--- config.mk ---
export PLATFORM = asap7
export DESIGN_NAME = histogram_median_locator
export DESIGN_NICKNAME = d
export VERILOG_FILES = /design/src/rtl/histogram_median_locator.sv
export SDC_FILE = /design/constraint.sdc
export NUM_CORES = 2
export LEC_CHECK = 0
export ABC_AREA = 1
export BUFFER_PORTS_ARGS = -buffer_cell BUFx2_ASAP7_75t_R
export CAP_MARGIN = 20
export CORE_ASPECT_RATIO = 0.7
export CORE_MARGIN = 2.5
export CORE_UTILIZATION = 25
export CORNER = TC
export DETAILED_ROUTE_END_ITERATION = 6
export HOLD_SLACK_MARGIN = 12.0
export PLACE_DENSITY_LB_ADDON = 0.12
export SLEW_MARGIN = 30
export SYNTH_ARGS = -nofsm -noshare
export SYNTH_HDL_FRONTEND = slang
export SYNTH_SLANG_ARGS = --single-unit
export TNS_END_PERCENT = 50
--- constraint.sdc ---
# times in ps, capacitances in fF
create_clock -name clk -period 850 [get_ports clk]
set_input_delay 0 -clock clk [delete_from_list [all_inputs] [get_ports clk]]
set_output_delay 0 -clock clk [all_outputs]
set_load 2 [all_outputs]
--- src/rtl/histogram_median_locator.sv ---
// Purpose: median X/Y position of a binary frame from its projection histograms.
// Latency: medianValid rises at most BINS+3 cycles after the last bin of the later axis.
// Backpressure: none; bins arriving while a channel is in SCAN or DONE are dropped.
//
// histogram_median_channel
//   One axis. It stores BINS histogram bins in a synchronous-read RAM while
//   summing them. It then walks the RAM from bin 0 until the running sum reaches
//   half the total, and parks in DONE until the parent restarts it.
//   Ports:
//     clk, reset  clock / synchronous active-high reset
//     restart     return to COLLECT with idx/total/cum cleared (clear or commit)
//     binIn       bin value, qualified by binValid
//     binValid    one bin per cycle, ascending from bin 0
//     chanDone    channel is parked in DONE with a result
//     chanBusy    channel is in SCAN or DONE
//     median      median index of the last completed frame
//     empty       last completed frame had a zero total
//
// histogram_median_locator (top)
//   Two channels (X, Y). The result is published once both channels are in DONE.
//   Ports:
//     clk, reset      clock / synchronous active-high reset
//     xHistogramIn    X bin value, qualified by xValid
//     yHistogramIn    Y bin value, qualified by yValid
//     histogramClear  abort both channels and re-arm, outputs hold
//     xMedian         X median, held until the next result
//     yMedian         Y median, held until the next result
//     xEmpty          X total was zero for the last result
//     yEmpty          Y total was zero for the last result
//     medianValid     one-cycle strobe when the four result outputs update
//     busy            either channel is in SCAN or DONE

module histogram_median_channel #(
  parameter int BINS    = 240,
  parameter int BIN_W   = 8,
  parameter int TOTAL_W = 16
) (
  input  logic               clk,
  input  logic               reset,
  input  logic               restart,
  input  logic [BIN_W-1:0]   binIn,
  input  logic               binValid,
  output logic               chanDone,
  output logic               chanBusy,
  output logic [BIN_W-1:0]   median,
  output logic               empty
);

  typedef enum logic [1:0] {
    COLLECT = 2'd0,
    SCAN    = 2'd1,
    DONE    = 2'd2
  } chanState_t;

  localparam logic [BIN_W-1:0] LAST_IDX = BIN_W'(BINS - 1);

  chanState_t         state, stateNext;
  logic [BIN_W-1:0]   idx, idxNext;
  logic [TOTAL_W-1:0] total, totalNext;
  logic [TOTAL_W-1:0] cum, cumNext;
  logic [TOTAL_W-1:0] half, halfNext;
  logic [BIN_W-1:0]   medianNext;
  logic               emptyNext;
  logic               rdVld, rdVldNext;
  logic               wrEn;
  logic [TOTAL_W-1:0] totalSum;
  logic [TOTAL_W-1:0] cumSum;

  // Bin storage. The read port always follows idx, so during SCAN the data for
  // address idx appears one cycle later alongside rdIdx.
  logic [BIN_W-1:0]   mem [BINS];
  logic [BIN_W-1:0]   rdData;
  logic [BIN_W-1:0]   rdIdx;

  always_ff @(posedge clk) begin
    if (wrEn) begin
      mem[idx] <= binIn;
    end
    rdData <= mem[idx];
    rdIdx  <= idx;
  end

  assign totalSum = total + TOTAL_W'(binIn);
  assign cumSum   = cum + TOTAL_W'(rdData);

  // Next-state and datapath updates.
  always_comb begin
    stateNext  = state;
    idxNext    = idx;
    totalNext  = total;
    cumNext    = cum;
    halfNext   = half;
    medianNext = median;
    emptyNext  = empty;
    rdVldNext  = 1'b0;
    wrEn       = 1'b0;

    if (restart) begin
      // Abort or acknowledge; the last result stays in median/empty.
      stateNext = COLLECT;
      idxNext   = '0;
      totalNext = '0;
      cumNext   = '0;
    end else begin
      case (state)
        COLLECT: begin
          if (binValid) begin
            wrEn      = 1'b1;
            totalNext = totalSum;
            if (idx == LAST_IDX) begin
              // Ceiling of total/2; total+1 cannot overflow for legal frame sizes.
              halfNext  = (totalSum + TOTAL_W'(1)) >> 1;
              idxNext   = '0;
              stateNext = SCAN;
            end else begin
              idxNext = idx + BIN_W'(1);
            end
          end
        end

        SCAN: begin
          if (total == '0) begin
            // An empty histogram has no meaningful median; report 0 and flag it.
            medianNext = '0;
            emptyNext  = 1'b1;
            stateNext  = DONE;
          end else begin
            rdVldNext = 1'b1;
            // Hold at the last address. The median is found by the last bin
            // anyway, because cum reaches total there and total >= half.
            if (idx != LAST_IDX) begin
              idxNext = idx + BIN_W'(1);
            end
            if (rdVld) begin
              cumNext = cumSum;
              if (cumSum >= half) begin
                medianNext = rdIdx;
                emptyNext  = 1'b0;
                stateNext  = DONE;
                rdVldNext  = 1'b0;
              end
            end
          end
        end

        DONE: begin
          // Park until the parent publishes the pair and restarts both channels.
        end

        default: begin
          stateNext = COLLECT;
          idxNext   = '0;
          totalNext = '0;
          cumNext   = '0;
        end
      endcase
    end
  end

  always_ff @(posedge clk) begin
    if (reset) begin
      state  <= COLLECT;
      idx    <= '0;
      total  <= '0;
      cum    <= '0;
      half   <= '0;
      median <= '0;
      empty  <= 1'b0;
      rdVld  <= 1'b0;
    end else begin
      state  <= stateNext;
      idx    <= idxNext;
      total  <= totalNext;
      cum    <= cumNext;
      half   <= halfNext;
      median <= medianNext;
      empty  <= emptyNext;
      rdVld  <= rdVldNext;
    end
  end

  assign chanDone = (state == DONE);
  assign chanBusy = (state == SCAN) || (state == DONE);

endmodule

module histogram_median_locator #(
  parameter int X_BINS  = 240,
  parameter int Y_BINS  = 180,
  parameter int BIN_W   = 8,
  parameter int TOTAL_W = 16
) (
  input  logic             clk,
  input  logic             reset,
  input  logic [BIN_W-1:0] xHistogramIn,
  input  logic             xValid,
  input  logic [BIN_W-1:0] yHistogramIn,
  input  logic             yValid,
  input  logic             histogramClear,
  output logic [BIN_W-1:0] xMedian,
  output logic [BIN_W-1:0] yMedian,
  output logic             xEmpty,
  output logic             yEmpty,
  output logic             medianValid,
  output logic             busy
);

  logic             xDone, yDone;
  logic             xBusy, yBusy;
  logic [BIN_W-1:0] xMedChan, yMedChan;
  logic             xEmptyChan, yEmptyChan;
  logic             commit;
  logic             restart;

  // Publish only when both axes are finished. A clear in the same cycle
  // suppresses the result.
  assign commit  = xDone && yDone && !histogramClear;
  assign restart = histogramClear || commit;

  histogram_median_channel #(
    .BINS    (X_BINS),
    .BIN_W   (BIN_W),
    .TOTAL_W (TOTAL_W)
  ) xChannel (
    .clk      (clk),
    .reset    (reset),
    .restart  (restart),
    .binIn    (xHistogramIn),
    .binValid (xValid),
    .chanDone (xDone),
    .chanBusy (xBusy),
    .median   (xMedChan),
    .empty    (xEmptyChan)
  );

  histogram_median_channel #(
    .BINS    (Y_BINS),
    .BIN_W   (BIN_W),
    .TOTAL_W (TOTAL_W)
  ) yChannel (
    .clk      (clk),
    .reset    (reset),
    .restart  (restart),
    .binIn    (yHistogramIn),
    .binValid (yValid),
    .chanDone (yDone),
    .chanBusy (yBusy),
    .median   (yMedChan),
    .empty    (yEmptyChan)
  );

  // Result outputs are registered. The strobe and the new values appear
  // together, in the same cycle both channels re-enter COLLECT.
  always_ff @(posedge clk) begin
    if (reset) begin
      xMedian     <= '0;
      yMedian     <= '0;
      xEmpty      <= 1'b0;
      yEmpty      <= 1'b0;
      medianValid <= 1'b0;
    end else begin
      medianValid <= commit;
      if (commit) begin
        xMedian <= xMedChan;
        yMedian <= yMedChan;
        xEmpty  <= xEmptyChan;
        yEmpty  <= yEmptyChan;
      end
    end
  end

  assign busy = xBusy || yBusy;

endmodule
--- asap7_excerpts/config.mk ---
# From asap7/config.mk (excerpt)
# The design's config.mk overrides what is set with ?=.
export DONT_USE_CELLS          = *x1p*_ASAP7* *xp*_ASAP7*
export DONT_USE_CELLS          += SDF* ICG*
export MIN_ROUTING_LAYER       ?= M2
export MIN_CLK_ROUTING_LAYER   ?= M4
export MAX_ROUTING_LAYER       ?= M7
--- asap7_excerpts/tech.lef ---
# From asap7/lef/asap7_tech_1x_201209.lef (excerpt)
LAYER M2
  TYPE ROUTING ;
  DIRECTION HORIZONTAL ;
  WIDTH 0.018 ;
  PITCH 0.045 0.036 ;
END M2
LAYER M3
  TYPE ROUTING ;
  DIRECTION VERTICAL ;
  PITCH 0.036 ;
  WIDTH 0.018 ;
END M3
LAYER M4
  TYPE ROUTING ;
  DIRECTION HORIZONTAL ;
  PITCH 0.048 ;
  WIDTH 0.024 ;
END M4
LAYER M5
  TYPE ROUTING ;
  DIRECTION VERTICAL ;
  PITCH 0.048 ;
  WIDTH 0.024 ;
END M5
LAYER M6
  TYPE ROUTING ;
  DIRECTION HORIZONTAL ;
  PITCH 0.064 ;
  WIDTH 0.032 ;
END M6
LAYER M7
  TYPE ROUTING ;
  DIRECTION VERTICAL ;
  PITCH 0.064 ;
  WIDTH 0.032 ;
  TYPE ROUTING ;
  DIRECTION VERTICAL ;
END M7
# From asap7/lef/asap7sc7p5t_28_R_1x_220121a.lef (excerpt)
SITE asap7sc7p5t
  CLASS CORE ;
  SIZE 0.054 BY 0.270 ;
END asap7sc7p5t
--- asap7_excerpts/setRC.tcl ---
# From asap7/setRC.tcl (excerpt)
# kohm/um and fF/um, for estimates until the routed wires are extracted.
set_layer_rc -layer M2 -resistance 4.62311E-02 -capacitance 1.84542E-01
set_layer_rc -layer M3 -resistance 3.63251E-02 -capacitance 1.53955E-01
set_layer_rc -layer M4 -resistance 2.03083E-02 -capacitance 1.89434E-01
set_layer_rc -layer M5 -resistance 1.93005E-02 -capacitance 1.71593E-01
set_layer_rc -layer M6 -resistance 1.18619E-02 -capacitance 1.76146E-01
set_layer_rc -layer M7 -resistance 1.25311E-02 -capacitance 1.47030E-01
set_wire_rc -signal -resistance 3.23151E-02 -capacitance 1.73323E-01
set_wire_rc -clock -resistance 5.13971E-02 -capacitance 1.44549E-01
--- asap7_excerpts/cells.lib ---
/* An excerpt, not the whole library; the values are those that the flow read. It holds, for a
   selection of cell families, the type with the most total area after synthesis. Some cells of the
   worst setup path after layout are included. Delay tables are given for some arcs of that path,
   cut to the rows and columns near its slews and loads. Where several tables fit an arc's edges,
   the slowest sets its delay; tables that set no delay on this path are left out. All files have
   the units and conditions of the first. Other cells, attributes and tables are omitted. */
/* asap7/lib/NLDM/asap7sc7p5t_AO_RVT_TT_nldm_211120.lib.gz */
library (asap7sc7p5t_AO_RVT_TT_nldm_211120) {
  delay_model : table_lookup;
  capacitive_load_unit (1,ff);
  leakage_power_unit : "1pW";
  time_unit : "1ps";
  voltage_unit : "1V";
  nom_temperature : 25;
  nom_voltage : 0.7;
  operating_conditions (PVT_0P7V_25C) {
    process : 1;
    temperature : 25;
    voltage : 0.7;
  }
  lu_table_template (delay_template_7x7_x1) {
    variable_1 : input_net_transition;
    variable_2 : total_output_net_capacitance;
  }
  cell (AO21x1_ASAP7_75t_R) {
    area : 0.08748;
    leakage_power () {
      value : 121.333;
    }
    pin (Y) {
      direction : output;
      function : "(A1 * A2) + (B)";
    }
    pin (A1) {
      direction : input;
      capacitance : 0.556025;
      rise_capacitance : 0.556025;
      fall_capacitance : 0.547479;
    }
    pin (A2) {
      direction : input;
      capacitance : 0.57002;
      rise_capacitance : 0.57002;
      fall_capacitance : 0.56961;
    }
    pin (B) {
      direction : input;
      capacitance : 0.570737;
      rise_capacitance : 0.56451;
      fall_capacitance : 0.570737;
    }
  }
  cell (AOI21x1_ASAP7_75t_R) {
    area : 0.11664;
    pin (Y) {
      direction : output;
      function : "(!A1 * !B) + (!A2 * !B)";
      timing () {
        related_pin : "A2";
        timing_sense : negative_unate;
        timing_type : combinational;
        cell_rise (delay_template_7x7_x1) {
          index_1 ("20, 40, 80");
          index_2 ("0.36, 0.72");
          values ( \
            "12.4691, 14.1163", \
            "15.6743, 17.6764", \
            "20.0445, 22.7222" \
          );
        }
      }
    }
    pin (A1) {
      direction : input;
      capacitance : 1.11252;
      rise_capacitance : 1.09883;
      fall_capacitance : 1.11252;
    }
    pin (A2) {
      direction : input;
      capacitance : 0.963289;
      rise_capacitance : 0.963289;
      fall_capacitance : 0.962465;
    }
    pin (B) {
      direction : input;
      capacitance : 1.13437;
      rise_capacitance : 1.13437;
      fall_capacitance : 1.1324;
    }
  }
}
/* asap7/lib/NLDM/asap7sc7p5t_INVBUF_RVT_TT_nldm_220122.lib.gz */
library (asap7sc7p5t_INVBUF_RVT_TT_nldm_211120) {
  cell (BUFx2_ASAP7_75t_R) {
    area : 0.0729;
    leakage_power () {
      value : 136.426;
    }
    pin (Y) {
      direction : output;
      function : "A";
    }
    pin (A) {
      direction : input;
      capacitance : 0.534279;
      rise_capacitance : 0.534279;
      fall_capacitance : 0.53423;
    }
  }
  cell (INVx1_ASAP7_75t_R) {
    area : 0.04374;
    leakage_power () {
      value : 51.1588;
    }
    pin (Y) {
      direction : output;
      function : "!A";
    }
    pin (A) {
      direction : input;
      capacitance : 0.619928;
      rise_capacitance : 0.619928;
      fall_capacitance : 0.619647;
    }
  }
}
/* asap7/lib/NLDM/asap7sc7p5t_SEQ_RVT_TT_nldm_220123.lib */
library (asap7sc7p5t_SEQ_RVT_TT_nldm_220123) {
  cell (DFFHQNx1_ASAP7_75t_R) {
    area : 0.2916;
    leakage_power () {
      value : 229.737;
    }
    pin (QN) {
      direction : output;
      function : "IQN";
    }
    pin (CLK) {
      direction : input;
      capacitance : 0.474736;
      rise_capacitance : 0.474467;
      fall_capacitance : 0.474736;
    }
    pin (D) {
      direction : input;
      capacitance : 0.558822;
      rise_capacitance : 0.558822;
      fall_capacitance : 0.555706;
    }
    ff (IQN,IQNN) {
      clocked_on : "CLK";
      next_state : "!D";
    }
  }
}
/* asap7/lib/NLDM/asap7sc7p5t_SIMPLE_RVT_TT_nldm_211120.lib.gz */
library (asap7sc7p5t_SIMPLE_RVT_TT_nldm_211120) {
  lu_table_template (delay_template_7x7_x1) {
    variable_1 : input_net_transition;
    variable_2 : total_output_net_capacitance;
  }
  cell (AND3x1_ASAP7_75t_R) {
    area : 0.08748;
    pin (Y) {
      direction : output;
      function : "(A * B * C)";
      timing () {
        related_pin : "A";
        timing_sense : positive_unate;
        timing_type : combinational;
        cell_rise (delay_template_7x7_x1) {
          index_1 ("10, 20, 40, 80");
          index_2 ("1.44, 2.88");
          values ( \
            "27.0287, 33.423", \
            "29.7847, 36.242", \
            "34.7693, 41.3084", \
            "41.366, 47.9587" \
          );
        }
      }
    }
    pin (A) {
      direction : input;
      capacitance : 0.589755;
      rise_capacitance : 0.589102;
      fall_capacitance : 0.589755;
    }
    pin (B) {
      direction : input;
      capacitance : 0.553015;
      rise_capacitance : 0.553015;
      fall_capacitance : 0.541101;
    }
    pin (C) {
      direction : input;
      capacitance : 0.55229;
      rise_capacitance : 0.55229;
      fall_capacitance : 0.539277;
    }
  }
  cell (NAND2x1_ASAP7_75t_R) {
    area : 0.08748;
    pin (Y) {
      direction : output;
      function : "(!A) + (!B)";
      timing () {
        related_pin : "B";
        timing_sense : negative_unate;
        timing_type : combinational;
        cell_fall (delay_template_7x7_x1) {
          index_1 ("10, 20, 40");
          index_2 ("0.72, 1.44");
          values ( \
            "8.14373, 10.2745", \
            "10.2158, 13.1088", \
            "12.9037, 16.8992" \
          );
        }
      }
    }
    pin (A) {
      direction : input;
      capacitance : 0.990183;
      rise_capacitance : 0.990183;
      fall_capacitance : 0.953971;
    }
    pin (B) {
      direction : input;
      capacitance : 0.990331;
      rise_capacitance : 0.988843;
      fall_capacitance : 0.990331;
    }
  }
  cell (NOR2x1_ASAP7_75t_R) {
    area : 0.08748;
    leakage_power () {
      value : 82.0628;
    }
    pin (Y) {
      direction : output;
      function : "(!A * !B)";
    }
    pin (A) {
      direction : input;
      capacitance : 1.00136;
      rise_capacitance : 0.963743;
      fall_capacitance : 1.00136;
    }
    pin (B) {
      direction : input;
      capacitance : 1.01718;
      rise_capacitance : 1.01718;
      fall_capacitance : 1.01471;
    }
  }
  cell (XOR2x2_ASAP7_75t_R) {
    area : 0.16038;
    pin (Y) {
      direction : output;
      function : "(A * !B) + (!A * B)";
      timing () {
        related_pin : "A";
        timing_sense : positive_unate;
        timing_type : combinational;
        when : "!B";
        cell_rise (delay_template_7x7_x1) {
          index_1 ("10, 20");
          index_2 ("1.44, 2.88, 5.76");
          values ( \
            "23.5703, 27.3662, 33.8761", \
            "25.7451, 29.5233, 36.0105" \
          );
        }
      }
      timing () {
        related_pin : "A";
        timing_sense : negative_unate;
        timing_type : combinational;
        when : "B";
        cell_rise (delay_template_7x7_x1) {
          index_1 ("10, 20");
          index_2 ("1.44, 2.88, 5.76");
          values ( \
            "33.7981, 37.603, 44.1245", \
            "37.0541, 40.8184, 47.3287" \
          );
        }
      }
    }
    pin (A) {
      direction : input;
      capacitance : 0.920837;
      rise_capacitance : 0.839147;
      fall_capacitance : 0.920837;
    }
    pin (B) {
      direction : input;
      capacitance : 0.972031;
      rise_capacitance : 0.972031;
      fall_capacitance : 0.964337;
    }
  }
}
# The excerpt's cells in the synthesized netlist
synth_cells_by_type:
  columns: ["cell_type", "n", "total_area_um2"]
  rows:
  - ["DFFHQNx1", 3545, 1033.722]
  - ["NOR2x1", 3403, 297.694]
  - ["AO21x1", 3400, 297.432]
  - ["INVx1", 3222, 140.930]
  - ["BUFx2", 1506, 109.787]
  - ["NAND2x1", 258, 22.570]
  - ["AOI21x1", 104, 12.131]
  - ["XOR2x2", 67, 10.745]
  - ["AND3x1", 33, 2.887]
  - ["types not in the excerpt (32)", 3809, 456.121]
  - ["total", 19347, 2384.020]

# Worst setup path after layout, arc by arc
# Loads are pin plus wire capacitance. Wire resistance can move a delay away from a plain table lookup.
layout_launch:
  path_kind: "input-to-reg"
  input_arrival_ps: 0.0
layout_path_arcs:
  columns: ["cell_type", "pins", "edges", "input_wire_delay_ps", "input_transition_ps", "output_load_fF", "cell_delay_ps", "out_arrival_ps"]
  rows:
  - ["BUFx2", "A -> Y", "rise -> rise", 0.1, 0.2, 0.97, 14.3, 14.3]
  - ["BUFx2", "A -> Y", "rise -> rise", 0.1, 8.6, 0.74, 16.8, 31.3]
  - ["BUFx2", "A -> Y", "rise -> rise", 0.1, 7.6, 0.68, 16.3, 47.7]
  - ["BUFx2", "A -> Y", "rise -> rise", 0.1, 7.4, 0.74, 16.4, 64.1]
  - ["BUFx2", "A -> Y", "rise -> rise", 0.1, 7.7, 0.80, 16.6, 80.8]
  - ["BUFx2", "A -> Y", "rise -> rise", 0.1, 7.9, 0.71, 16.5, 97.4]
  - ["BUFx2", "A -> Y", "rise -> rise", 0.1, 7.5, 0.57, 16.0, 113.5]
  - ["BUFx2", "A -> Y", "rise -> rise", 0.0, 7.0, 0.65, 16.0, 129.5]
  - ["BUFx2", "A -> Y", "rise -> rise", 0.1, 7.3, 3.16, 21.8, 151.3]
  - ["INVx4", "A -> Y", "rise -> fall", 0.2, 18.3, 0.63, 6.8, 158.3]
  - ["BUFx2", "A -> Y", "fall -> fall", 0.0, 6.1, 0.62, 17.1, 175.5]
  - ["BUFx2", "A -> Y", "fall -> fall", 0.0, 6.9, 23.37, 47.0, 222.5]
  - ["[... 8 more ...]", null, null, null, null, null, null, null]
  - ["OA211x2", "B -> Y", "fall -> fall", 0.0, 10.3, 1.57, 37.3, 506.0]
  - ["FAx1", "CI -> CON", "fall -> rise", 0.1, 15.8, 2.36, 34.9, 541.0]
  - ["AND3x1", "C -> Y", "rise -> rise", 0.2, 66.9, 2.97, 42.7, 583.8]
  - ["AND3x1", "A -> Y", "rise -> rise", 0.3, 33.3, 2.84, 39.2, 623.4]
  - ["INVx1", "A -> Y", "rise -> fall", 0.2, 31.5, 1.69, 17.0, 640.6]
  - ["OR3x1", "A -> Y", "fall -> fall", 0.1, 19.1, 1.00, 30.7, 671.4]
  - ["XOR2x2", "A -> Y", "fall -> rise", 0.1, 14.3, 2.32, 37.4, 708.9]
  - ["AND2x2", "B -> Y", "rise -> rise", 0.2, 16.9, 0.73, 21.4, 730.5]
  - ["AND3x1", "C -> Y", "rise -> rise", 0.1, 8.7, 1.08, 25.9, 756.4]
  - ["XOR2x2", "A -> Y", "rise -> rise", 0.1, 15.8, 1.17, 24.1, 780.6]
  - ["NAND2x1", "B -> Y", "rise -> fall", 0.1, 11.4, 1.17, 9.8, 790.5]
  - ["AOI21x1", "A2 -> Y", "fall -> rise", 0.2, 25.2, 0.61, 14.5, 805.2]
layout_path_end:
  t_arrival_ps: 805.3
  required_ps: 976.7
  slack_ps: 171.4

==> flow_summary.ini <==
[drt]
dr_drc_count = 0
routed_wirelength_um = 72200
routed-via-count = 160000
wire_length_on_m2_um = 38200
post_drt_via_cell_ratio = 8.09
m4_length_um = 4620
m3_wirelength_um = 28700
detail_route.iter0.violations = 3079
ant_nets = 0
wl_per_cell_um = 3.66
drt_first_pass_iters = 6

[power]
power.static_leakage_nw = 2410
powerDensity_nw_per_um2 = 4230
overall_power_mw = 10.4
clock_power_share_pct = 46.6
pwr-share-comb_pct = 5.2
ir_drop_worst_vdd_uv = 2320
power.internal_mw = 8.13
seqPwrFrac_pct = 48.3
netSwitchingPower_mw = 2.30
sw_frac_of_total_pct = 22.1

[timing]
setup_violations = 0
hold_viol_final = 0
fmaxAchievable_mhz = 1470
maxSlewViolCount = 0
tightestPinTransition_ps = 216
setup_ws_ps = 171
final.period_utilization_pct = 79.8
fin_skew_ps = 19.2
timing.max_slew.rel_slack_pct = 32.4
fin_tns_setup_ps = 0
period_needed_ps = 679
rsz0062_at_grt = false
fin_hold_ws_ps = 58.1

[cts]
clk-insertion-delay-late_ps = 154
worst_setup_hold_path_clk_slew_ps = 16
clock_sinks = 3545
clk_path_buf_depth = 4
cts-buffers-inserted = 207
clock_tree_from_tritoncts = built
ctsHtreeMaxLevel = 4
clk_root_buffer_cell = BUFx24
cts_setup_buffers = 0

[setup_path]
critical-path-top-cell-by-count = BUFx2
cp_data_required_time_ps = 977
critical_path.top_delay_family = buffers and inverters
crit_arrival_ps = 805
critical-path-slowest-cell = BUFx2
startpoint_type = input pin
critical-path-max-stage-delay_ps = 47
critical_path.max_fanout = 18
path_buf_inv = 15
critical_path.endpoint_type = flip-flop
timing.setup.critical_path_class = in -> reg

[placed_design]
dp_wirelength_um = 46300
numPortBuffers = 40
pre_cts_slack_ps = 180
finalWeightedCongestion = 0.551

[global_route]
globalRouteTotalUtil_pct = 7.80
grt-ovfl-total = 0
pin_count_of_the_biggest_net_entering_global_routing = 95
first_global_vias = 133000
grt_pass1_wl_um = 98000

[synth]
post_synth_main_area_contributors = DFFHQNx1, NOR2x1, AO21x1
syn_area_um2 = 2380
postSynthAreaPerCell_um2 = 0.123
post-synth-top-area-cell = DFFHQNx1
synth_cell_types = 41
synth_nets = 19400
yosysTopAreaCellShare_pct = 43.4
synth-async-reset-ratio_pct = 0
ys_ff_latch = 3545
post_syn_instances = 19300
synth_top_flop_cell = DFFHQNx1
ys.warnings.count = 1
synth.yosys.seq_area_share_pct = 43.4

[layout]
num_antenna_cells = 0
postLayoutCoreUtil_pct = 26.0
ff_latch_area_um2 = 1030
finish.net_count = 18400
area_taken_by_multi_input_logic_gates_um2 = 1070
drive_above_1_share_pct = 10.4
layout-area-overhead-vs-synth_pct = 3.57
fillCellCount = 42000

[run_status]
run_status = completed

[floorplan]
fp-row-count = 301
ios = 41
die_h_um = 86.7
chipWidth_um = 122
core-area_um2 = 9480
start_util_pct = 25.1
dieArea_um2 = 10600

[job]
max_cap_violations = 0

[hold_path]
holdCritPathClass = reg -> reg
-- synthesized netlist by cell type, drive strengths merged (34+ instances only) --
library cell,n
OAI22,220
AO221,421
OR4,54
OA21,612
AOI211,55
NAND2,265
OA211,34
BUF,1782
AND3,34
INV,3230
AO21,3400
AOI21,104
XOR2,68
OR3,474
AO22,1247
DFFHQN,3545
OAI21,84
AND2,118
NOR2,3433
AOI22,41
-- cell type report --
cell class,instances,share of cell area [%]
Multi-Input combinational cell,10800,43.5
Sequential cell,3545,41.9
Inverter,3230,5.77
Clock buffer,336,4.57
Timing Repair Buffer,596,2.72
Tap cell,1208,1.43
Clock inverter,35,0.152
-- routing by layer --
metal	GRT usage (%)	up-vias	share of wire [%]
M1	-	60700	-
M2	22.8	93000	53
M3	13.1	5529	40
M4	1.86	466	6.4
M5	0.587	0	1.1
M6	0	0	0
M7	0	-	0
-- cell families (layout without fill, tap and decap cells) --
family	count (synthesis)	in the layout	synth area share, %
and+or+nand+nor	4427	4427	16.5
adders and majority gates	16	16	0.125
AOI/OAI and AO/OA	6265	6265	27.9
DFF	3545	3545	43.4
xor gates and xnor gates	82	82	0.553
buffers and inverters	5012	4197	11.6
-- through the flow --
| step | area [µm²] | instances |
|---|---|---|
| floorplan | 2380 | 19300 |
| global placement | 2320 | 19100 |
| detailed placement | 2320 | 19100 |
| CTS | 2460 | 19700 |
| global route | 2470 | 19700 |
| finish | 2470 | 19700 |
-- registers in the layout (all words and copies together) (netlist names), 2 cells and up --
signal,flops
yChannel.rdIdx,8
yChannel.state,2
xChannel.median,8
xChannel.state,2
yChannel.median,8
yChannel.cum,16
xChannel.idx,8
yChannel.mem,1440
yChannel.idx,8
xChannel.mem,1920
yChannel.total,16
xChannel.half,15
xChannel.total,16
xMedian,8
yChannel.rdData,8
xChannel.rdData,8
xChannel.rdIdx,8
xChannel.cum,16
yMedian,8
yChannel.half,15
-- final timing paths --
check	cells after the start	slack, ps	end	from
worst min-delay path	1	58	yChannel.rdIdx[3]	yChannel.idx[3]
worst max register to register	20	196	xChannel.half[14]	xChannel.total[0]
worst min register to register	1	58	yChannel.rdIdx[3]	yChannel.idx[3]
worst max-delay path	32	171	xChannel.half[14]	xHistogramIn[0]
-- power groups by stage --
stage	combinational (mW)	sequential [mW]	clock, mW
3_5_place_dp	0.511	5.20	0
6_report	0.537	5.04	4.86
3_3_place_gp	0.506	5.20	0
2_1_floorplan	0.389	5.19	0
4_1_cts	0.529	5.04	4.94
5_1_grt	0.568	5.02	5.09
-- worst reg2reg max path, delay by kind of cell, from the launching register on --
kind / cells / stage delay [ps]
AOI/OAI and AO/OA: 2 / 52
buffers and inverters: 3 / 54
xor gates and xnor gates: 2 / 62
adders and majority gates: 5 / 166
and+or+nand+nor: 8 / 232
DFF: 1 / 62
-- what timing repair did --
action | in CTS | in global routing
hold endpoints to repair | 1938 | 0
hold buffers | 226 | 0
gates resized for setup | 0 | 0
-- cells in the final DEF (no fill, tap or decap), types with 55 or more instances in the layout --
master | netlist | layout
DFFHQNx1 | 3545 | 3545
NOR2x1 | 3403 | 3403
AO21x1 | 3400 | 3400
INVx1 | 3222 | 3189
AO22x1 | 1247 | 1247
OA21x2 | 612 | 612
OR3x1 | 474 | 474
AO221x1 | 421 | 421
BUFx2 | 1506 | 294
NAND2x1 | 258 | 258
BUFx24 | 0 | 241
OAI22x1 | 220 | 220
BUFx3 | 244 | 179
AND2x2 | 118 | 118
AOI21x1 | 104 | 104
BUFx6f | 4 | 97
OAI21x1 | 84 | 84
XOR2x2 | 67 | 67
AOI211x1 | 55 | 55
No activity file was read; power rests on OpenSTA's default activity.
